[config.mk]
export PLATFORM = ihp-sg13g2
export DESIGN_NAME = hoene_led_frame_controller
export DESIGN_NICKNAME = d
export VERILOG_FILES = /design/src/rtl/hoene_led_pkg.sv /design/src/rtl/hoene_frame_shifter.sv /design/src/rtl/hoene_led_frame_controller.sv
export SDC_FILE = /design/constraint.sdc
export NUM_CORES = 1
export LEC_CHECK = 0
export BUFFER_PORTS_ARGS = -buffer_cell sg13g2_buf_1
export CAP_MARGIN = 20
export CORE_MARGIN = 20
export CORE_UTILIZATION = 35
export CTS_CLUSTER_DIAMETER = 40
export CTS_CLUSTER_SIZE = 5
export DETAILED_ROUTE_END_ITERATION = 12
export PLACE_DENSITY = 0.55
export SETUP_SLACK_MARGIN = 0.3
export SLEW_MARGIN = 30
export SYNTH_ARGS = -nofsm -noshare
export SYNTH_HDL_FRONTEND = slang
export SYNTH_HIERARCHICAL = 1
export SYNTH_SLANG_ARGS = --single-unit
export TNS_END_PERCENT = 50
[constraint.sdc]
create_clock -name clk -period 1.4 [get_ports clk]
set_input_delay 0.14 -clock clk [delete_from_list [all_inputs] [get_ports clk]]
set_output_delay 0.14 -clock clk [all_outputs]
set_load 0.02 [all_outputs]
[src/rtl/hoene_led_pkg.sv]
// Shared types and constants for the smart-LED frame controller.
package hoene_led_pkg;

   localparam int DEFAULT_PWM_BITS = 10;
   localparam int FRAME_BITS       = 2 + 3*DEFAULT_PWM_BITS;

   typedef enum logic [1:0] {
      IDLE    = 2'd0,
      RECEIVE = 2'd1,
      FORWARD = 2'd2,
      ERROR   = 2'd3
   } state_t;

   localparam logic [1:0] CMD_NOP           = 2'b00;
   localparam logic [1:0] CMD_SET           = 2'b01;
   localparam logic [1:0] CMD_SET_FWD_BLANK = 2'b10;
   localparam logic [1:0] CMD_RSVD          = 2'b11;

   // Both SET flavours commit colours locally; NOP and reserved do nothing.
   function automatic logic is_set_cmd(input logic [1:0] cmd);
      return (cmd == CMD_SET) || (cmd == CMD_SET_FWD_BLANK);
   endfunction

endpackage

[src/rtl/hoene_frame_shifter.sv]
// Shadow shift register and bit counter for this LED's frame word.
module hoene_frame_shifter
   import hoene_led_pkg::*;
#(
   parameter int WORD_BITS = FRAME_BITS,
   parameter int CNT_W     = 6
) (
   input  logic                 clk,
   input  logic                 rst_n,
   input  logic                 clear,
   input  logic                 shift,
   input  logic                 bit_in,
   output logic [WORD_BITS-1:0] word,
   output logic                 last_bit
);

   logic [CNT_W-1:0] count;

   // High on the strobe that carries the final bit of the word.
   assign last_bit = shift && (count == CNT_W'(WORD_BITS-1));

   // MSB-first shift; the controller stops shifting once the word is full.
   always_ff @(posedge clk or negedge rst_n) begin
      if (!rst_n) begin
         word  <= '0;
         count <= '0;
      end else if (clear) begin
         word  <= '0;
         count <= '0;
      end else if (shift) begin
         word  <= {word[WORD_BITS-2:0], bit_in};
         count <= count + 1'b1;
      end
   end

endmodule

[src/rtl/hoene_led_frame_controller.sv]
// Frame sequencer: collects this LED's word, forwards the rest, commits on clean end.
module hoene_led_frame_controller
   import hoene_led_pkg::*;
#(
   parameter int PWM_BITS       = DEFAULT_PWM_BITS,
   parameter int TIMEOUT_CYCLES = 4095
) (
   input  logic                clk,
   input  logic                rst_n,
   input  logic                in_data,
   input  logic                in_strobe,
   input  logic                in_error,
   input  logic                in_sync,
   output logic [PWM_BITS-1:0] out_red,
   output logic [PWM_BITS-1:0] out_green,
   output logic [PWM_BITS-1:0] out_blue,
   output logic                out_load,
   output logic                out_forward,
   output logic                out_busy,
   output logic                out_frame_error
);

   localparam int FRAME_W = 2 + 3*PWM_BITS;
   localparam int CNT_W   = $clog2(FRAME_W + 1);
   localparam int TMO_W   = $clog2(TIMEOUT_CYCLES + 1);

   state_t             state;
   logic               sync_q;
   logic [TMO_W-1:0]   tmo_cnt;
   logic [FRAME_W-1:0] word;
   logic               last_bit;
   logic               sync_rise;
   logic               timeout;
   logic               clear;
   logic               shift;
   logic [1:0]         cmd;

   assign sync_rise = in_sync && !sync_q;
   assign timeout   = (tmo_cnt == TMO_W'(TIMEOUT_CYCLES));
   assign clear     = (state == IDLE) && sync_rise;
   // A strobe only counts when nothing of higher precedence happens in that cycle.
   assign shift     = (state == RECEIVE) && in_strobe && !in_error && in_sync && !timeout;
   assign cmd       = word[FRAME_W-1 -: 2];

   hoene_frame_shifter #(
      .WORD_BITS (FRAME_W),
      .CNT_W     (CNT_W)
   ) u_shifter (
      .clk      (clk),
      .rst_n    (rst_n),
      .clear    (clear),
      .shift    (shift),
      .bit_in   (in_data),
      .word     (word),
      .last_bit (last_bit)
   );

   // Previous in_sync for frame-start edge detection.
   always_ff @(posedge clk or negedge rst_n) begin
      if (!rst_n) sync_q <= 1'b0;
      else        sync_q <= in_sync;
   end

   // Frame state machine with timeout counter and registered outputs.
   always_ff @(posedge clk or negedge rst_n) begin
      if (!rst_n) begin
         state           <= IDLE;
         tmo_cnt         <= '0;
         out_red         <= '0;
         out_green       <= '0;
         out_blue        <= '0;
         out_load        <= 1'b0;
         out_forward     <= 1'b0;
         out_busy        <= 1'b0;
         out_frame_error <= 1'b0;
      end else begin
         out_load <= 1'b0;
         case (state)
            IDLE: begin
               if (sync_rise) begin
                  state           <= RECEIVE;
                  out_busy        <= 1'b1;
                  out_frame_error <= 1'b0;
                  tmo_cnt         <= '0;
               end
            end
            RECEIVE: begin
               if (in_error) begin
                  state           <= ERROR;
                  out_frame_error <= 1'b1;
               end else if (!in_sync) begin
                  // Short frame: word incomplete, never committed.
                  state           <= IDLE;
                  out_busy        <= 1'b0;
                  out_frame_error <= 1'b1;
               end else if (timeout) begin
                  state           <= ERROR;
                  out_frame_error <= 1'b1;
               end else if (in_strobe) begin
                  tmo_cnt <= '0;
                  if (last_bit) begin
                     state       <= FORWARD;
                     out_forward <= 1'b1;
                  end
               end else begin
                  // Stops at TIMEOUT_CYCLES because the timeout branch wins there.
                  tmo_cnt <= tmo_cnt + 1'b1;
               end
            end
            FORWARD: begin
               if (in_error) begin
                  state           <= ERROR;
                  out_forward     <= 1'b0;
                  out_frame_error <= 1'b1;
               end else if (!in_sync) begin
                  state       <= IDLE;
                  out_forward <= 1'b0;
                  out_busy    <= 1'b0;
                  if (is_set_cmd(cmd)) begin
                     out_red   <= word[3*PWM_BITS-1 -: PWM_BITS];
                     out_green <= word[2*PWM_BITS-1 -: PWM_BITS];
                     out_blue  <= word[PWM_BITS-1:0];
                     out_load  <= 1'b1;
                  end
               end
            end
            ERROR: begin
               out_frame_error <= 1'b1;
               if (!in_sync) begin
                  state    <= IDLE;
                  out_busy <= 1'b0;
               end
            end
            default: begin
               state    <= IDLE;
               out_busy <= 1'b0;
            end
         endcase
      end
   end

endmodule

==> results.ini, run 1 <==
[outcome]
status=finished with violations
violations=fanout limit

[worst_setup_path]
criticalPathCategory=reg -> reg
end_kind=flip-flop
critPathLaunchType=flip-flop
crit_slowest_cell=dfrbpq_2
cp_top_family=simple AND/OR/NAND/NOR gates
crit_buf_inv=0
cp.required_ps=1560
crit_arrival_ps=1480
max_stage_delay_ps=190
cp_max_fo=3
crit_chain=nand4_1 -> or4_1 -> and2_1 -> and2_2 -> and4_1 -> nand3_1 -> nor2_1 -> nand2_2 -> nor3_2 -> a22oi_1

[sta]
fmaxAchievable_mhz=760
worstMarginPinSlew_ps=321
period_share=0.940
drv_fanout=1
fin_ws_ps=83.7
skew_ps=3.86
relSlewSlack=0.872
drv_slew=0
min_period_ps=1320
rsz0062_at_grt=yes
setup_viol=0
hold_viol_final=0

[routing]
vias_per_cell=5.95
routed_wl_microns=12200
dr_wl_metal3_microns=5370
wl_metal4_microns=119
drc=0
avgRoutedWirePerCell_microns=24.2
ant_nets=0
first_pass_iters=4
num_vias=2988
wl_metal2_microns=6680
drt_iter0_drc=148

[global_routing]
grt_usage=0.0507
grt_pass1_vias=3156
grt_max_degree=17
antenna_found_initial=0
overflow=0
grt_pass1_wl_microns=19600

[synthesis]
ys.flop_type=dfrbpq_1
syn_area_sq_um=7130
ys_ff_latch=87
syn-instance-count=369
ys_types=29
synth.avg_cell_area_sq_um=19.3
yosysSeqAreaShare=0.598
syn_nets=375
synth.yosys.warnings=4

[job]
maxCapViolCount=0

[floorplanning]
num_rows=37
tap_cells=0
num_io_pins=40
die_y_microns=183
die_w_microns=183
start_util=0.359
dieArea_sq_um=33400
core_sq_um=19900

[cells_and_area]
instances_no_fill=502
diodes=0
fillers=1125
utilization=0.467
drive_above_1_share=0.153
fin_area_sq_um=9290
final_net_count=495
syn_to_final_growth_pct=30.4

[place]
dpl.cell_count=446
dpl_cell_area_sq_um=7690
place_ws_ps=19.8
port_buffers=39
hpwl_microns=8620
gp_congestion=0.488

[power_and_ir_drop]
peakVddDrop_mv=9.30
pwr_density_cell_nw_per_um2=765
p_leak_nw=734

[clocking]
cts_tree=done
cts-htree-levels=4
ctsHoldBuffers=0
numCtsBuffers=17
clock_sinks=87
clock_path_buffers=2
clk_latency_ps=290
cts_root_buffer=buf_8
path_clk_slew_ps=30

[worst_hold_path]
min_path_type=in -> reg

[cell type report]
class,count,area (sq um),share of cell area
Multi-Input combinational cell,243,2610,0.281
Inverter,18,98.0,0.0105
Sequential cell,87,4270,0.460
Timing Repair Buffer,122,1460,0.158
Clock buffer,23,793,0.0854
Clock inverter,9,49.0,0.00527
[worst paths after layout]
path                                    start                 end  slack, ps  cells past startpoint
setup / recovery                   tmo_cnt[7]            state[0]         80                     10
hold / removal                        in_data   u_shifter/word[0]         30                      3
setup reg to reg                   tmo_cnt[7]            state[0]         80                     10
hold reg to reg            u_shifter/word[31]  u_shifter/word[31]        310                      2
max in group asynchronous               rst_n  u_shifter/word[24]        770                      3
min in group asynchronous               rst_n          out_red[5]        190                      1
[sequential cells by signal, indices dropped and copies added, names as in the netlist]
register	cells
out_blue	10
out_busy	1
out_forward	1
out_frame_error	1
out_green	10
out_load	1
out_red	10
state	2
sync_q	1
tmo_cnt	12
u_shifter/count	6
u_shifter/word	32
[placed cells by master (no fill, tap or decap), types with 3 or more instances in the layout]
cell type / Yosys / layout
buf_1: 9 / 94
dfrbpq_1: 87 / 80
nand2b_1: 38 / 38
nand2_1: 43 / 38
mux2_1: 34 / 34
a21oi_1: 40 / 32
inv_1: 18 / 27
buf_16: 0 / 26
nor2_1: 15 / 14
o21ai_1: 13 / 13
a22oi_1: 10 / 10
a21oi_2: 1 / 9
buf_8: 2 / 9
buf_2: 5 / 9
nand3_1: 8 / 8
buf_4: 5 / 7
dfrbpq_2: 0 / 7
nor3_1: 7 / 6
nand4_1: 6 / 6
nand2_2: 0 / 5
xnor2_1: 3 / 3
and2_1: 4 / 3
nor3_2: 2 / 3
a21o_1: 3 / 3
nor4_1: 3 / 3
nor2b_1: 3 / 3
[cell usage after synthesis, drive strengths merged, types with 6 or more instances]
cell type	n	area share
a21oi	41	0.053
a22oi	10	0.015
buf	21	0.032
dfrbpq	87	0.60
inv	18	0.014
mux2	34	0.087
nand2	43	0.044
nand2b	38	0.048
nand3	8	0.010
nand4	6	0.0092
nor2	15	0.015
nor3	9	0.013
o21ai	13	0.017
[report_power, final]
group          switching [mW]  internal [mW]
Sequential             0.0849           3.65
Combinational           0.421          0.367
Clock                   0.803           1.78
Total                    1.31           5.79
[worst register-to-register path, stage by stage (launching register included)]
cell	delay (ps)
dfrbpq_2	190
nand4_1	60
or4_1	110
and2_1	100
and2_2	120
and4_1	150
nand3_1	110
nor2_1	90
nand2_2	90
nor3_2	80
a22oi_1	90
[timing repair]
| action | in CTS | in global routing |
|---|---|---|
| endpoints found under the setup margin | 67 | 72 |
| pin swaps | 29 | 17 |
| setup buffers | 13 | 11 |
| endpoints found under the hold margin | 0 | 0 |
| gates resized for setup | 39 | 27 |
[logic make-up (layout without fill, tap and decap cells)]
family / count (synthesis) / after routing / share of synthesized area
AO/OA/AOI/OAI: 69 / 69 / 0.0942
XOR/XNOR: 5 / 5 / 0.0102
flip-flops: 87 / 87 / 0.598
multiplexers: 34 / 34 / 0.0866
AND/OR/NAND/NOR: 135 / 135 / 0.165
buffers and inverters: 39 / 172 / 0.0461
[routing by layer]
| layer | track usage | up-vias | part of all wire |
|---|---|---|---|
| Metal4 | 0 | 0 | 0.0098 |
| Metal1 | - | 1591 | - |
| Metal2 | 0.124 | 1364 | 0.55 |
| Metal5 | 0 | - | 0 |
| Metal3 | 0.0834 | 33 | 0.44 |
[through the flow]
step	power [mW]	setup TNS (ps)	hold WS, ps
2_1_floorplan	4.22	-37.0	172
3_3_place_gp	4.38	0	290
3_5_place_dp	4.38	0	297
4_1_cts	7.08	0	6.83
5_1_grt	7.34	0	15.3
6_report	7.10	0	25.1
(Power assumes the default switching activity.)
==> inputs of run 2 (changes only) <==
--- a/config.mk
+++ b/config.mk
@@ -8,11 +8,11 @@
 export BUFFER_PORTS_ARGS = -buffer_cell sg13g2_buf_1
 export CAP_MARGIN = 20
 export CORE_MARGIN = 20
-export CORE_UTILIZATION = 35
+export CORE_UTILIZATION = 52
 export CTS_CLUSTER_DIAMETER = 40
 export CTS_CLUSTER_SIZE = 5
 export DETAILED_ROUTE_END_ITERATION = 12
-export PLACE_DENSITY = 0.55
+export PLACE_DENSITY = 0.77
 export SETUP_SLACK_MARGIN = 0.3
 export SLEW_MARGIN = 30
 export SYNTH_ARGS = -nofsm -noshare
==> results.ini, run 2 (same netlist as run 1, synthesis figures left out) <==
[sta]
setup_viol=0  ; unchanged
fmaxAchievable_mhz=722  ; -4.9%
drv_slew=0  ; unchanged
worstMarginPinSlew_ps=248  ; -73.2 ps
tns_ps=0  ; unchanged
relSlewSlack=0.901  ; +0.0292
drv_fanout=1  ; unchanged
min_period_ps=1380  ; +67.8 ps
period_share=0.989  ; +0.0484
rsz0062_at_grt=yes
skew_ps=5.61  ; +1.75 ps
hold_viol_final=0  ; unchanged

[floorplanning]
die_y_microns=157  ; -14%
core_sq_um=13200  ; -33%
die_w_microns=157  ; -14%
tap_cells=0  ; unchanged
num_rows=30  ; -19%
dieArea_sq_um=24700  ; -26%
start_util=0.539  ; +0.180
num_io_pins=40  ; unchanged

[worst_setup_path]
crit_path_end=out_forward
cp.required_ps=1600  ; +40 ps
crit_chain=nand2b_2 -> nor2_2 -> buf_1 -> buf_1 -> buf_1 -> buf_1 -> buf_1 -> buf_1 -> buf_2 -> buf_1 -> buf_1 -> buf_1 -> buf_1 -> nand2_2 -> o21ai_1
critPathLaunchType=flip-flop
r2r-end=out_forward
rr_startpoint=state[1]
cp_max_fo=2  ; -1
criticalPathCategory=reg -> reg
reg2regPathDepth=15  ; +5
cpMostUsedCell=buf_1
cp-startpoint=state[1]
crit_slowest_cell=dfrbpq_2
crit_arrival_ps=1590  ; +110 ps
max_stage_delay_ps=180  ; about the same
end_kind=flip-flop
r2r_slack_ps=20  ; -70 ps

[global_routing]
grt_usage=0.0735  ; +0.0228
overflow=0  ; unchanged
grt_pass1_wl_microns=20400  ; +4.1%
grt_max_degree=17  ; unchanged
grt_pass1_vias=3131  ; -0.79%
antenna_found_initial=0  ; unchanged

[power_and_ir_drop]
power.internal_mw=4.93  ; -15%
combPwrFrac=0.136  ; +0.025
p_switching_mw=1.17  ; -11%
pwr-share-seq=0.618  ; +0.092
netSwitchingFraction=0.191  ; +0.00726
p_leak_nw=340  ; -54%
power_frac_clock=0.246  ; -0.117
peakVddDrop_mv=6.81  ; -27%
pwr_density_cell_nw_per_um2=681  ; -11%

[cells_and_area]
fillers=576  ; -49%
layout_commonest_cell=buf_1
largest_reg_flops=32  ; unchanged
multi_input_area_sq_um=2640  ; +1.3%
syn_to_final_growth_pct=25.5
utilization=0.676  ; +0.209
seqCellArea_sq_um=4280  ; +0.21%
final_net_count=502  ; +1.4%
reg_top3=u_shifter/word (32), tmo_cnt (12)
fin_area_sq_um=8940  ; -3.7%
final_cell_mix=buf_1, dfrbpq_1, nand2_1
diodes=0  ; unchanged
drive_above_1_share=0.185  ; +0.0315
top_register=u_shifter/word

[place]
dpl_cell_area_sq_um=7690  ; unchanged
gp_congestion=0.480  ; -1.6%
hpwl_microns=8540  ; -0.90%
port_buffers=39  ; unchanged

[clocking]
clock_path_buffers=2  ; unchanged
cts_tree=done
cts_root_buffer=buf_4
cts-htree-levels=4  ; unchanged
clock_sinks=87  ; unchanged
clk_latency_ps=330  ; +40 ps
path_clk_slew_ps=30  ; about the same
numCtsBuffers=17  ; unchanged

[worst_hold_path]
min_path_type=in -> reg

[routing]
avgRoutedWirePerCell_microns=26.0  ; +7.2%
ant_nets=0  ; unchanged
num_vias=3173  ; +6.2%
first_pass_iters=4  ; unchanged
drt_iter0_drc=273  ; +84%
routed_wl_microns=13100  ; +7.4%
vias_per_cell=6.31  ; +6.0%
drc=0  ; unchanged

[outcome]
status=finished with violations
violations=fanout limit

[job]
maxCapViolCount=0  ; unchanged

==> run 2: layout make-up <==
type | instances | area share
sequential | 87 | 0.479
multi-input combinational | 243 | 0.296
timing repair buffer | 129 | 0.165
clock buffer | 17 | 0.0438
inverter | 18 | 0.0110
clock inverter | 9 | 0.00548
==> run 2: critical path, delay by kind of cell, from the launching register on <==
| family | cells | cell delay [ps] |
|---|---|---|
| flops | 1 | 180 |
| buf+inv | 11 | 760 |
| compound gates | 1 | 80 |
| simple gates | 3 | 230 |
==> run 2: repair_timing <==
item	CTS	global route
setup buffers	22	7
hold buffers	1	0
setup endpoints to repair	81	82
gates cloned	0	0
resized for setup	43	43
pin swaps	30	27
endpoints found under the hold margin	1	0
==> run 2: worst min-delay path by stage <==
stage	from	end	slack (ps)	cells after the start
2_1_floorplan	in_sync	sync_q	170	0
3_3_place_gp	tmo_cnt[11]	tmo_cnt[11]	290	2
3_5_place_dp	out_forward	out_forward	290	2
6_report	in_sync	sync_q	50	2
4_1_cts	in_sync	sync_q	30	2
5_1_grt	in_sync	sync_q	50	2
==> run 2: layer usage <==
layer   global-route usage  vias to the layer above  wire length (microns)
Metal4             0.00208                        2                    756
Metal3               0.103                      135                   5030
Metal1                   -                     1599                      -
Metal5                   0                        -                     22
Metal2               0.201                     1437                   7260
==> run 2: stage by stage <==
stage,total power [mW],std cells,setup WS [ps],hold WS [ps]
global placement,4.35,447,15.4,288
floorplan,4.22,369,-19.6,172
global route,6.30,503,-63.2,47.4
detailed placement,4.37,447,-13.6,291
finish,6.09,503,15.9,51.8
CTS,6.00,496,106,32.7
==> run 2: power groups by stage <==
stage	Clock, mW	Sequential (mW)	Combinational, mW
3_3_place_gp	0	3.77	0.582
5_1_grt	1.63	3.78	0.899
6_report	1.50	3.76	0.830
2_1_floorplan	0	3.78	0.437
4_1_cts	1.53	3.75	0.723
3_5_place_dp	0	3.78	0.598
==> inputs of run 3 (changes only) <==
--- a/config.mk
+++ b/config.mk
@@ -5,6 +5,7 @@
 export SDC_FILE = /design/constraint.sdc
 export NUM_CORES = 1
 export LEC_CHECK = 0
+export ABC_AREA = 1
 export BUFFER_PORTS_ARGS = -buffer_cell sg13g2_buf_1
 export CAP_MARGIN = 20
 export CORE_MARGIN = 20
==> results.ini, run 3 <==
[outcome]
violations=fanout limit, setup timing
status=finished with violations

[power_and_ir_drop]
peakVddDrop_mv=9.69  ; +42%
pwr_density_cell_nw_per_um2=773  ; +13%
p_leak_nw=309  ; -9.0%

[synthesis]
synth_commonest_cells=dfrbpq_1, inv_1, nand2_1
synth_top_area_frac=0.612  ; +0.0137
yosysSeqAreaShare=0.612  ; +0.0137
ys.flop_type=dfrbpq_1
syn_nets=378  ; +0.80%
synth.yosys.warnings=4  ; unchanged
synth_top_area_cell=dfrbpq_1
ys_types=25  ; -14%
syn-instance-count=372  ; +0.81%
ys_ff_latch=87  ; unchanged
syn_area_sq_um=6970  ; -2.2%
synth.avg_cell_area_sq_um=18.7  ; -3.0%
synth.area.top_cells=dfrbpq_1, mux2_1, o21ai_1, nand2_1, nand3_1
synth_most_common_cell=dfrbpq_1

[place]
port_buffers=39  ; unchanged
gp_congestion=0.479  ; -0.25%
dpl_cell_area_sq_um=7750  ; +0.76%
hpwl_microns=8280  ; -3.0%

[sta]
tns_ps=-329  ; -329 ps
fin_ws_ps=-42.7  ; -58.5 ps
drv_fanout=1  ; unchanged
setup_viol=22  ; +22
drv_slew=0  ; unchanged
min_period_ps=1440  ; +58.5 ps
fmaxAchievable_mhz=693  ; -4.1%
hold_viol_final=0  ; unchanged
rsz0062_at_grt=yes
relSlewSlack=0.892  ; -0.00968
skew_ps=4.45  ; -1.16 ps
period_share=1.03  ; +0.0418
worstMarginPinSlew_ps=272  ; +24.3 ps

[routing]
vias_per_cell=5.84  ; -7.4%
routed_wl_microns=12000  ; -8.0%
num_vias=3008  ; -5.2%
ant_nets=0  ; unchanged
avgRoutedWirePerCell_microns=23.4  ; -10%
drt_iter0_drc=168  ; -38%
wl_metal4_microns=536  ; -29%
drc=0  ; unchanged
first_pass_iters=4  ; unchanged
wl_metal2_microns=6430  ; -11%
dr_wl_metal3_microns=5070  ; +0.74%

[cells_and_area]
diodes=0  ; unchanged
fillers=573  ; -0.52%
layout_commonest_cell=buf_1
seqCellArea_sq_um=4270  ; -0.34%
final_cell_mix=buf_1, dfrbpq_1, inv_1
top_register=u_shifter/word
drive_above_1_share=0.217  ; +0.0326
largest_reg_flops=32  ; unchanged
multi_input_area_sq_um=2410  ; -8.9%
final_net_count=508  ; +1.2%
reg_top3=u_shifter/word (32), tmo_cnt (12)
fin_area_sq_um=8630  ; -3.5%
syn_to_final_growth_pct=24.0

[worst_setup_path]
end_kind=flip-flop
critPathLaunchType=flip-flop
cp.required_ps=1610  ; about the same
criticalPathCategory=reg -> reg
crit_arrival_ps=1660  ; +70 ps
cp_max_fo=2  ; unchanged

[clocking]
path_clk_slew_ps=30  ; about the same
numCtsBuffers=17  ; unchanged
clk_latency_ps=330  ; about the same
clock_sinks=87  ; unchanged
cts_tree=done
cts-htree-levels=4  ; unchanged
clock_path_buffers=2  ; unchanged
cts_root_buffer=buf_4

[floorplanning]
tap_cells=0  ; unchanged
start_util=0.552  ; +0.0129
dieArea_sq_um=24300  ; -1.7%
die_w_microns=156  ; -0.84%
num_rows=29  ; -3.3%
core_sq_um=12600  ; -4.5%
num_io_pins=40  ; unchanged
die_y_microns=156  ; -0.84%

[global_routing]
grt_pass1_wl_microns=19500  ; -4.6%
grt_pass1_vias=3049  ; -2.6%
overflow=0  ; unchanged
grt_usage=0.0707  ; -0.00282
grt_max_degree=17  ; unchanged
antenna_found_initial=0  ; unchanged

[worst_hold_path]
min_path_type=in -> reg

[job]
maxCapViolCount=0  ; unchanged

run 3: cell count changes in the layout (fill, tap and decap cells not counted), moves of 9 or more:
cell / previous run / this run
a22oi_1: 10 / 0
o21ai_1: 13 / 38
a21oi_1: 29 / 5
nor2_1: 12 / 29
a21oi_2: 12 / 3
nand2_2: 4 / 43
inv_1: 27 / 48
nand2_1: 39 / 19
nand3_1: 8 / 31
nand2b_1: 36 / 1
run 3: final timing paths:
path / startpoint / endpoint / slack, ps / cells after the start
setup / recovery: tmo_cnt[1] / tmo_cnt[3] / -40 / 16
hold / removal: in_strobe / state[1] / 70 / 3
setup reg to reg: tmo_cnt[1] / tmo_cnt[3] / -40 / 16
hold reg to reg: out_frame_error / out_frame_error / 290 / 2
max in group asynchronous: rst_n / tmo_cnt[5] / 910 / 2
min in group asynchronous: rst_n / out_forward / 200 / 1
run 3: report_power, final:
group	switching (mW)	internal, mW
logic	0.595	0.464
clock network	0.640	0.928
registers	0.159	3.89
total	1.39	5.28
run 3: final cells by class:
cell class                 count  share of cell area
clock buffer                  23              0.0504
timing repair buffer         124               0.141
sequential                    87               0.494
multi-input combinational    229               0.279
clock inverter                 9             0.00567
inverter                      43              0.0292
run 3: worst max-delay path, cell delays in order (launching register included):
cell	delay [ps]
dfrbpq_2	190
nand2_2	60
buf_1	70
buf_1	60
buf_1	70
buf_1	70
buf_1	60
buf_1	60
buf_1	80
buf_1	70
buf_1	60
buf_1	70
nor2_1	90
nor2_1	50
nor3_1	110
nand3_1	120
nand2_2	50
run 3: repair_timing:
action,CTS,global route
resized for setup,16,24
pin swaps,3,8
hold endpoints to repair,2,0
endpoints found under the setup margin,77,85
hold buffers,2,0
setup buffers,21,1
run 3: per-stage QoR:
step / instances / hold slack (ps) / setup slack (ps) / power (mW) / utilization
5_1_grt: 515 / 66.0 / -188 / 6.93 / 0.684
3_3_place_gp: 459 / 255 / 10.1 / 4.99 / 0.614
6_report: 515 / 67.1 / -42.7 / 6.68 / 0.684
3_5_place_dp: 459 / 259 / -38.9 / 5.02 / 0.614
2_1_floorplan: 372 / 172 / -106 / 4.63 / -
4_1_cts: 514 / 54.2 / 23.4 / 6.67 / 0.676
run 3: logic make-up after synthesis:
logic type	after synthesis	share of synthesized area
xor gates and xnor gates	2	0.00417
muxes	30	0.0781
and+or+nand+nor	151	0.189
DFF	87	0.612
buffers and inverters	56	0.0573
AOI/OAI and AO/OA	46	0.0599
run 3: routing by layer:
layer   part of all wire  vias up  track usage
Metal1                 -     1573            -
Metal5                 0        -            0
Metal4             0.045        0     0.000572
Metal2              0.53     1359        0.184
Metal3              0.42       76        0.107
